**config.mk**
```make
export PLATFORM = ihp-sg13g2
export DESIGN_NAME = execute_stage
export DESIGN_NICKNAME = d
export VERILOG_FILES = /design/src/rtl/execute_stage.sv
export SDC_FILE = /design/constraint.sdc
export NUM_CORES = 1
export LEC_CHECK = 0
export ABC_AREA = 1
export BUFFER_PORTS_ARGS = -buffer_cell sg13g2_buf_2
export CAP_MARGIN = 20
export CELL_PAD_IN_SITES_DETAIL_PLACEMENT = 0
export CELL_PAD_IN_SITES_GLOBAL_PLACEMENT = 2
export CORE_MARGIN = 25
export CORE_UTILIZATION = 25
export DETAILED_ROUTE_END_ITERATION = 16
export PLACE_DENSITY_LB_ADDON = 0.2
export SYNTH_ARGS = -nofsm -noshare
export SYNTH_HDL_FRONTEND = slang
export SYNTH_SLANG_ARGS = --single-unit
```
**constraint.sdc**
```tcl
create_clock -name clk -period 7.6 [get_ports clk]
set_input_delay 0.76 -clock clk [delete_from_list [all_inputs] [get_ports clk]]
set_output_delay 0.76 -clock clk [all_outputs]
set_load 0.01 [all_outputs]
```
**src/rtl/execute_stage.sv**
```systemverilog
// RV32I execute stage: forwarding, ALU, branch/jump resolve, EX/MEM register.
// Redirect is combinational; M outputs lag E inputs by 1 cycle; stallM holds, flushM bubbles.
module execute_stage #(
  parameter int DPW = 32,
  parameter int ADW = 5
) (
  input  logic           clk,
  input  logic           rst,
  input  logic           stallM,
  input  logic           flushM,
  input  logic           regwriteE,
  input  logic           resultsrcE,
  input  logic           memwriteE,
  input  logic           branchE,
  input  logic           jumpE,
  input  logic           jalrE,
  input  logic           alusrcE,
  input  logic [3:0]     alucontrolE,
  input  logic [2:0]     funct3E,
  input  logic [DPW-1:0] Rd1E,
  input  logic [DPW-1:0] Rd2E,
  input  logic [DPW-1:0] immE,
  input  logic [DPW-1:0] pcE,
  input  logic [ADW-1:0] RdE,
  input  logic [1:0]     forwardAE,
  input  logic [1:0]     forwardBE,
  input  logic [DPW-1:0] resultW,
  output logic           pcsrcE,
  output logic [DPW-1:0] pctargetE,
  output logic           regwriteM,
  output logic           resultsrcM,
  output logic           memwriteM,
  output logic [DPW-1:0] aluresultM,
  output logic [DPW-1:0] Rd2M,
  output logic [ADW-1:0] RdM
);

  logic [DPW-1:0] srcA, fwdB, srcB, alu_out, exresult, jalr_sum;
  logic [4:0]     shamt;
  logic           taken;

  always_comb begin
    srcA = Rd1E;
    case (forwardAE)
      2'b01:   srcA = resultW;
      2'b10:   srcA = aluresultM;
      default: srcA = Rd1E;
    endcase
  end

  always_comb begin
    fwdB = Rd2E;
    case (forwardBE)
      2'b01:   fwdB = resultW;
      2'b10:   fwdB = aluresultM;
      default: fwdB = Rd2E;
    endcase
  end

  assign srcB  = alusrcE ? immE : fwdB;
  assign shamt = srcB[4:0];

  always_comb begin
    alu_out = '0;
    case (alucontrolE)
      4'b0000: alu_out = srcA + srcB;
      4'b0001: alu_out = srcA - srcB;
      4'b0010: alu_out = srcA & srcB;
      4'b0011: alu_out = srcA | srcB;
      4'b0100: alu_out = srcA ^ srcB;
      4'b0101: alu_out = {{(DPW-1){1'b0}}, ($signed(srcA) < $signed(srcB))};
      4'b0110: alu_out = {{(DPW-1){1'b0}}, (srcA < srcB)};
      4'b0111: alu_out = srcA << shamt;
      4'b1000: alu_out = srcA >> shamt;
      4'b1001: alu_out = $unsigned($signed(srcA) >>> shamt);
      4'b1010: alu_out = srcB;
      default: alu_out = '0;
    endcase
  end

  // Branch compare always uses the register operand, never the immediate.
  always_comb begin
    taken = 1'b0;
    case (funct3E)
      3'b000:  taken = (srcA == fwdB);
      3'b001:  taken = (srcA != fwdB);
      3'b100:  taken = ($signed(srcA) < $signed(fwdB));
      3'b101:  taken = ($signed(srcA) >= $signed(fwdB));
      3'b110:  taken = (srcA < fwdB);
      3'b111:  taken = (srcA >= fwdB);
      default: taken = 1'b0;
    endcase
  end

  assign jalr_sum  = srcA + immE;
  assign pcsrcE    = jumpE | (branchE & taken);
  assign pctargetE = jalrE ? {jalr_sum[DPW-1:1], 1'b0} : (pcE + immE);
  assign exresult  = jumpE ? (pcE + DPW'(4)) : alu_out;

  always_ff @(posedge clk) begin
    if (rst || flushM) begin
      regwriteM  <= 1'b0;
      resultsrcM <= 1'b0;
      memwriteM  <= 1'b0;
      aluresultM <= '0;
      Rd2M       <= '0;
      RdM        <= '0;
    end else if (!stallM) begin
      regwriteM  <= regwriteE;
      resultsrcM <= resultsrcE;
      memwriteM  <= memwriteE;
      aluresultM <= exresult;
      Rd2M       <= fwdB;
      RdM        <= RdE;
    end
  end

endmodule

```
==> metrics.txt, run 1 <==
Starting Density 0.253; Clock Skew approximately 0.018 ns; Worst Path Required 6.84 ns; largest net degree at the start of global routing 17; Post-Place Cell Area 0.0311 mm^2; Worst setup SP type input port; Ys Warns 1; Hold WC Path Type register to register; post-route cell area 0.0320 mm^2; Crit Path Class input port to output port; full die area 0.152 mm^2; hold_buf cts 0; vias in the first global route 21,372; post-CTS resize count 0; grt total ovfl 0; pre-CTS WS 2.07 ns; run status complete, but fails checks; setup repair bufs after CTS 0; CP delay by family, top simple AND/OR/NAND/NOR gates; crit share post-route 0.730; Critical-path top delay cell nand2b_1; antenna-violating nets left 0; failing checks fanout limit; Metal4 wire length 5.61 mm; die height between 300 and 400 um; # Taps 0; power density over the cells just over 60 mW/mm^2; diode count 0; Net count, final 3,524; Setup TNS 0 ns; Period minus WS final 5.55 ns; most frequent CP cell nand3_1; Filler Cell Count 8,481; primary flip-flop cell chosen by synthesis mapping dfrbpq_1; drt wl/cell 37.2 um; Finished Layout Cells roughly 3,300; Worst Slack Setup Final 2.05 ns; CP max FO 8; Leak 5150 nW; core area 0.114 mm^2; number of max-fanout violations in the final report 1; multi-input combinational cell area 0.0211 mm^2; #FFs+latches synth 72; antenna violations before repair 1; Starting DRT DRC Count around 1,300; Mean Syn Cell Area 9.64 um^2; maximum operating frequency between 150 and 200 MHz; sequential fraction of the synthesis area 0.122; Final setup viols 0; synthesized instance count between 2,000 and 3,000; DRT Metal2 WL 58.7 mm; placed wire-length estimate 110 mm; DR vias 20,963; FP Rows 89; unrepaired setup endpoints after global routing false; CP Capture Type output port; Placed Cells 3,318; area of the mapped netlist 0.0289 mm^2; Max Slew Vio Count 0; crit-path max cell delay approximately 0.35 ns; Placer Congestion 0.557; drt pass-1 iters 7; final count of hold timing violations 0; drt total wl 124 mm; Tot GR Track Use 0.103; Peak VDD IR 3.15 mV; Yosys cell types 40; Worst-path clk slew 0.02 ns; clock sinks about 70; Die X just under 400 um; Bufs on Longest Clock Path 2; Seq. cell area 0.00353 mm^2; relative slew slack 0.391; number of max-cap violations 0; CTS tree done; Tightest Pin Transition 1.53 ns; CP Buf/Inv Count 5; routed length on Metal3 59.9 mm; first-pass GRT wire length 175 mm; share of cells above drive strength 1 0.154; Skew-Pair Late Insertion Delay 0.23 ns; clock root cell buf_16; io pins approximately 290; area added between synthesis and finish 10.7%; IO buf count 291; via-per-instance ratio 6.27; Fin Hold WS 0.330 ns; # DRC 0; TritonCTS buffer count 17; Critical Path AT 4.79 ns; H-tree Lvls 4
cell usage after synthesis, types with 3 or more instances:
master / count / share of area
nand2_1: 509 / 0.13
nor2_1: 372 / 0.094
inv_1: 332 / 0.063
o21ai_1: 277 / 0.087
a21oi_1: 255 / 0.080
nand3_1: 202 / 0.064
buf_1: 155 / 0.039
nor2b_1: 135 / 0.042
nand2_2: 106 / 0.040
a22oi_1: 97 / 0.036
dfrbpq_1: 72 / 0.12
nand2b_1: 68 / 0.021
a221oi_1: 62 / 0.031
nor2_2: 40 / 0.015
nand3b_1: 34 / 0.015
xnor2_1: 33 / 0.017
inv_2: 28 / 0.0070
nand4_1: 27 / 0.010
and2_1: 25 / 0.0079
buf_8: 24 / 0.020
nor3_1: 24 / 0.0075
a21o_1: 23 / 0.010
buf_4: 17 / 0.0086
nor4_1: 13 / 0.0049
buf_2: 12 / 0.0038
a21oi_2: 8 / 0.0040
inv_4: 8 / 0.0030
nor2b_2: 5 / 0.0022
xor2_1: 5 / 0.0025
and3_1: 4 / 0.0018
nand2b_2: 4 / 0.0020
nor3_2: 4 / 0.0023
dlygate4sd2_1: 3 / 0.0015
mux2_1: 3 / 0.0019
layer usage:
| layer | vias up | share of wire | GRT usage |
|---|---|---|---|
| Metal4 | 10 | 0.045 | 0.00415 |
| Metal5 | - | 0.00080 | 0 |
| Metal3 | 630 | 0.48 | 0.181 |
| Metal2 | 9873 | 0.47 | 0.233 |
| Metal1 | 10450 | - | - |
power breakdown:
| group | internal, mW | switching, mW | total (mW) |
|---|---|---|---|
| Clock | 0.325 | 0.146 | 0.477 |
| Combinational | 0.297 | 0.642 | 0.939 |
| Sequential | 0.533 | 0.00930 | 0.542 |
worst paths after layout:
check	start	to	slack, ns	cells past startpoint
min reg2reg	Rd2M[11]$_SDFFE_PP0N_	Rd2M[11]$_SDFFE_PP0N_	0.33	2
min	Rd2M[11]$_SDFFE_PP0N_	Rd2M[11]$_SDFFE_PP0N_	0.33	2
max reg2reg	aluresultM[1]$_SDFFE_PP0N_	aluresultM[0]$_SDFFE_PP0N_	3.50	45
max	forwardAE[0]	pctargetE[31]	2.05	43
layout by cell type, fill, tap and decap left out, types with 17 or more instances in the layout:
cell type    n
a21o_1      23
a21oi_1    255
a221oi_1    62
a22oi_1     97
and2_1      25
buf_1      173
buf_16      17
buf_2      291
dfrbpq_1    72
inv_1      340
inv_2       28
nand2_1    509
nand2_2    106
nand2b_1    68
nand3_1    202
nand3b_1    34
nand4_1     27
nor2_1     372
nor2_2      40
nor2b_1    135
nor3_1      24
o21ai_1    277
tiehi       72
xnor2_1     33
worst register-to-register path, delay by kind of cell, from the launching register on:
family | cells | stage delay [ns]
DFF | 1 | 0.19
and+or+nand+nor | 40 | 3.07
AOI/OAI and AO/OA | 3 | 0.33
buffers and inverters | 2 | 0.37
metrics by stage:
step / power, mW / util
after floorplan: 1.16 / -
after global placement: 1.48 / 0.273
after detailed placement: 1.47 / 0.273
after CTS: 1.95 / 0.280
after global routing: 2.08 / 0.280
final: 1.96 / 0.280
layout make-up:
class,count,share of cell area
repair buffers,464,0.122
inverters,370,0.0668
clock buffers,17,0.0241
clock inverters,8,0.00136
multi-input cells,2340,0.659
flip-flops and latches,72,0.110
tie cells,72,0.0164
kinds of logic after synthesis:
family                 Yosys count  share of synthesized area
buffers and inverters          582                      0.148
AO/OA/AOI/OAI                  722                      0.249
AND/OR/NAND/NOR               1577                      0.460
XOR/XNOR                        38                     0.0191
other                            1                   0.000251
multiplexers                     3                    0.00189
flip-flops                      72                      0.122
flip-flops by register name, summed over array words and instances (netlist names):
register    count
aluresultM     32
resultsrcM      1
memwriteM       1
Rd2M           32
regwriteM       1
RdM             5
Power figures use the tool's default switching activity.
==> run 2: changes to the inputs <==
--- a/config.mk
+++ b/config.mk
@@ -5,7 +5,7 @@
 export SDC_FILE = /design/constraint.sdc
 export NUM_CORES = 1
 export LEC_CHECK = 0
-export ABC_AREA = 1
+export ABC_AREA = 0
 export BUFFER_PORTS_ARGS = -buffer_cell sg13g2_buf_2
 export CAP_MARGIN = 20
 export CELL_PAD_IN_SITES_DETAIL_PLACEMENT = 0
==> constraint.sdc (replaced) <==
create_clock -name clk -period 5.3 [get_ports clk]
set_input_delay 0.53 -clock clk [delete_from_list [all_inputs] [get_ports clk]]
set_output_delay 0.53 -clock clk [all_outputs]
set_load 0.01 [all_outputs]
==> run 2 against run 1 <==
  * The run still ends with fanout limit unresolved
  * Clock-buffer cell count unchanged
  * Clock skew increased by 0.011 ns
  * Sequential power increased by 43%
  * Clock power rose by 50%
  * Critical endpoint is now pcsrcE
  * Largest cell class unchanged
==> metrics.txt, run 2 <==
multi-input combinational cell area 0.0261 mm^2 (+24%); Hold Path Sink RdM[4]$_SDFFE_PP0N_; antenna violations before repair 2 (+1); unrepaired setup endpoints after global routing false; #FFs+latches synth 72 (unchanged); TritonCTS buffer count 17 (unchanged); Bufs on Longest Clock Path 2 (unchanged); clock root cell buf_16; sequential fraction of the synthesis area 0.105 (-0.0176); Tot GR Track Use 0.104 (+0.000401); share of the synthesized area in the top cell type 0.105 (-0.0233); drt wl/cell 41.7 um (+12%); Crit Path Class input port to output port; post-CTS resize count 0 (unchanged); hold_buf cts 0 (unchanged); Skew-Pair Late Insertion Delay 0.26 ns (+0.03 ns); # DRC 0 (unchanged); grt total ovfl 0 (unchanged); clock sinks 72 (unchanged); diode count 0 (unchanged); Worst Path Required 4.77 ns (-2.07 ns); H-tree Lvls 4 (unchanged); FF-to-FF path depth 18 (-60%); io pins 292 (unchanged); Critical Path AT 4.32 ns (-0.47 ns); synth top area cells dfrbpq_1 10%, a21oi_1 10%, o21ai_1 9.9%, mux2_1 9.0%, nor2_1 8.4%; run status complete, but fails checks; first-pass GRT wire length 196 mm (+12%); Net count, final 3,613 (+2.5%); Die X 417 um (+7.0%); setup repair bufs after CTS 0 (unchanged); crit share post-route 0.914; # Taps 0 (unchanged); Regs by FF count Rd2M x32, aluresultM x32, RdM x5; maximum operating frequency about 210 MHz; Starting DRT DRC Count 1,678 (+26%); Final setup viols 0 (unchanged); power density over the cells 89.8 mW/mm^2 (+47%); final count of hold timing violations 0 (unchanged); most frequent cells in the layout 388 x nor2_1, 374 x a21oi_1, 367 x o21ai_1; CTS tree done; Seq. cell area 0.00353 mm^2 (unchanged); DR vias 23,530 (+12%); r2r endpoint aluresultM[31]$_SDFFE_PP0N_; CP max FO 8 (unchanged); number of max-cap violations 0 (unchanged); Starting Density 0.254 (+0.000418); via-per-instance ratio 6.86 (+9.3%); IO buf count 291 (unchanged); number of max-fanout violations in the final report 1 (unchanged); relative slew slack 0.649 (+0.258); core area 0.133 mm^2 (+17%); worst r2r src aluresultM[1]$_SDFFE_PP0N_; synthesized instance count 3,140 (+4.8%); full die area 0.174 mm^2 (+15%); Hold Crit Start RdM[4]$_SDFFE_PP0N_; Worst setup SP type input port; R2R Setup Slk 1.26 ns (-2.24 ns); Peak VDD IR 1.54 mV (-51%); Ys Warns 1 (unchanged); Mean Syn Cell Area 10.7 um^2 (+11%); Tightest Pin Transition 0.879 ns (-0.647 ns); most common cell after layout, fill and taps aside nor2_1; top-count cell post-synth nor2_1; largest net degree at the start of global routing 17 (unchanged); Placer Congestion 0.565 (+1.4%); die height 417 um (+7.0%); Leak 6090 nW (+18%); drt total wl 143 mm (+15%); drt pass-1 iters 5 (-2); Worst Hold Depth 2 (unchanged); area of the mapped netlist 0.0337 mm^2 (+17%); share of cells above drive strength 1 0.104 (-0.0500); placed wire-length estimate 123 mm (+12%); primary flip-flop cell chosen by synthesis mapping dfrbpq_1; Worst-path clk slew 0.02 ns (about the same); Filler Cell Count 9,695 (+14%); Period minus WS final 4.85 ns; antenna-violating nets left 0 (unchanged); Max Slew Vio Count 0 (unchanged); area added between synthesis and finish 7.65%; Hold WC Path Type register to register; failing checks fanout limit; Final Core Density 0.273 (-0.00730); CP Capture Type output port; commonest cells in the netlist 388 x nor2_1, 374 x a21oi_1, 367 x o21ai_1, 350 x nand2_1, 279 x buf_1; cell accounting for the most synthesized area dfrbpq_1; FP Rows 96 (+7.9%); Setup TNS 0 ns (unchanged); Yosys cell types 39 (-2.5%); Clock Skew 0.0298 ns (+0.0113 ns); vias in the first global route 22,965 (+7.5%)
-- run 2: critical path: stages --
cell	delay, ns
buf_2	0.13
buf_2	0.17
buf_2	0.16
buf_2	0.13
buf_2	0.15
buf_1	0.21
buf_2	0.14
buf_1	0.21
buf_1	0.22
mux2_1	0.14
nor2_1	0.03
a21oi_1	0.29
xnor2_1	0.17
nand4_1	0.12
nor4_1	0.26
nand3_1	0.18
nor4_1	0.34
xnor2_1	0.17
nor3_1	0.06
nor4_1	0.28
o21ai_1	0.11
buf_2	0.12
-- run 2: how the worst max path moves through the flow --
stage / depth (start not counted) / endpoint / from
after detailed placement: 22 / pcsrcE / forwardAE[1]
final: 22 / pcsrcE / forwardAE[1]
after global placement: 22 / pcsrcE / forwardAE[1]
after CTS: 22 / pcsrcE / forwardAE[1]
after global routing: 24 / pctargetE[30] / forwardAE[1]
after floorplan: 25 / pctargetE[30] / forwardAE[1]
-- run 2: logic make-up after synthesis --
family	synth area share
xor gates and xnor gates	0.0827
muxes	0.0922
AOI/OAI and AO/OA	0.291
other	0.000215
and+or+nand+nor	0.309
buffers and inverters	0.121
DFF	0.105
-- run 2: layer usage --
metal,global-route usage,wire [um],vias to the layer above
Metal1,-,-,11321
Metal4,0.00362,6630,10
Metal2,0.244,70700,11376
Metal3,0.173,65600,823
Metal5,0,84,-
-- run 2: layout make-up --
type / instances / share of cell area
clock buffers: 17 / 0.0213
clock inverters: 8 / 0.00120
inverters: 76 / 0.0117
multi-input cells: 2590 / 0.720
flip-flops and latches: 72 / 0.0972
tie cells: 72 / 0.0144
repair buffers: 597 / 0.135
-- run 2: through the flow --
step	total power [mW]	hold WS, ns	instance area [um^2]	std cells	setup WS [ns]
floorplan	2.00	0.298	34200	3211	1.73
global placement	2.53	0.289	35500	3407	0.481
detailed placement	2.53	0.291	35500	3407	0.391
CTS	3.27	0.299	36300	3432	0.387
global route	3.48	0.313	36300	3432	0.0281
finish	3.26	0.295	36300	3432	0.453
-- run 2: report_power, final --
part	switching [mW]	internal, mW
logic	1.14	0.624
registers	0.0127	0.761
clock network	0.243	0.468
total	1.40	1.85
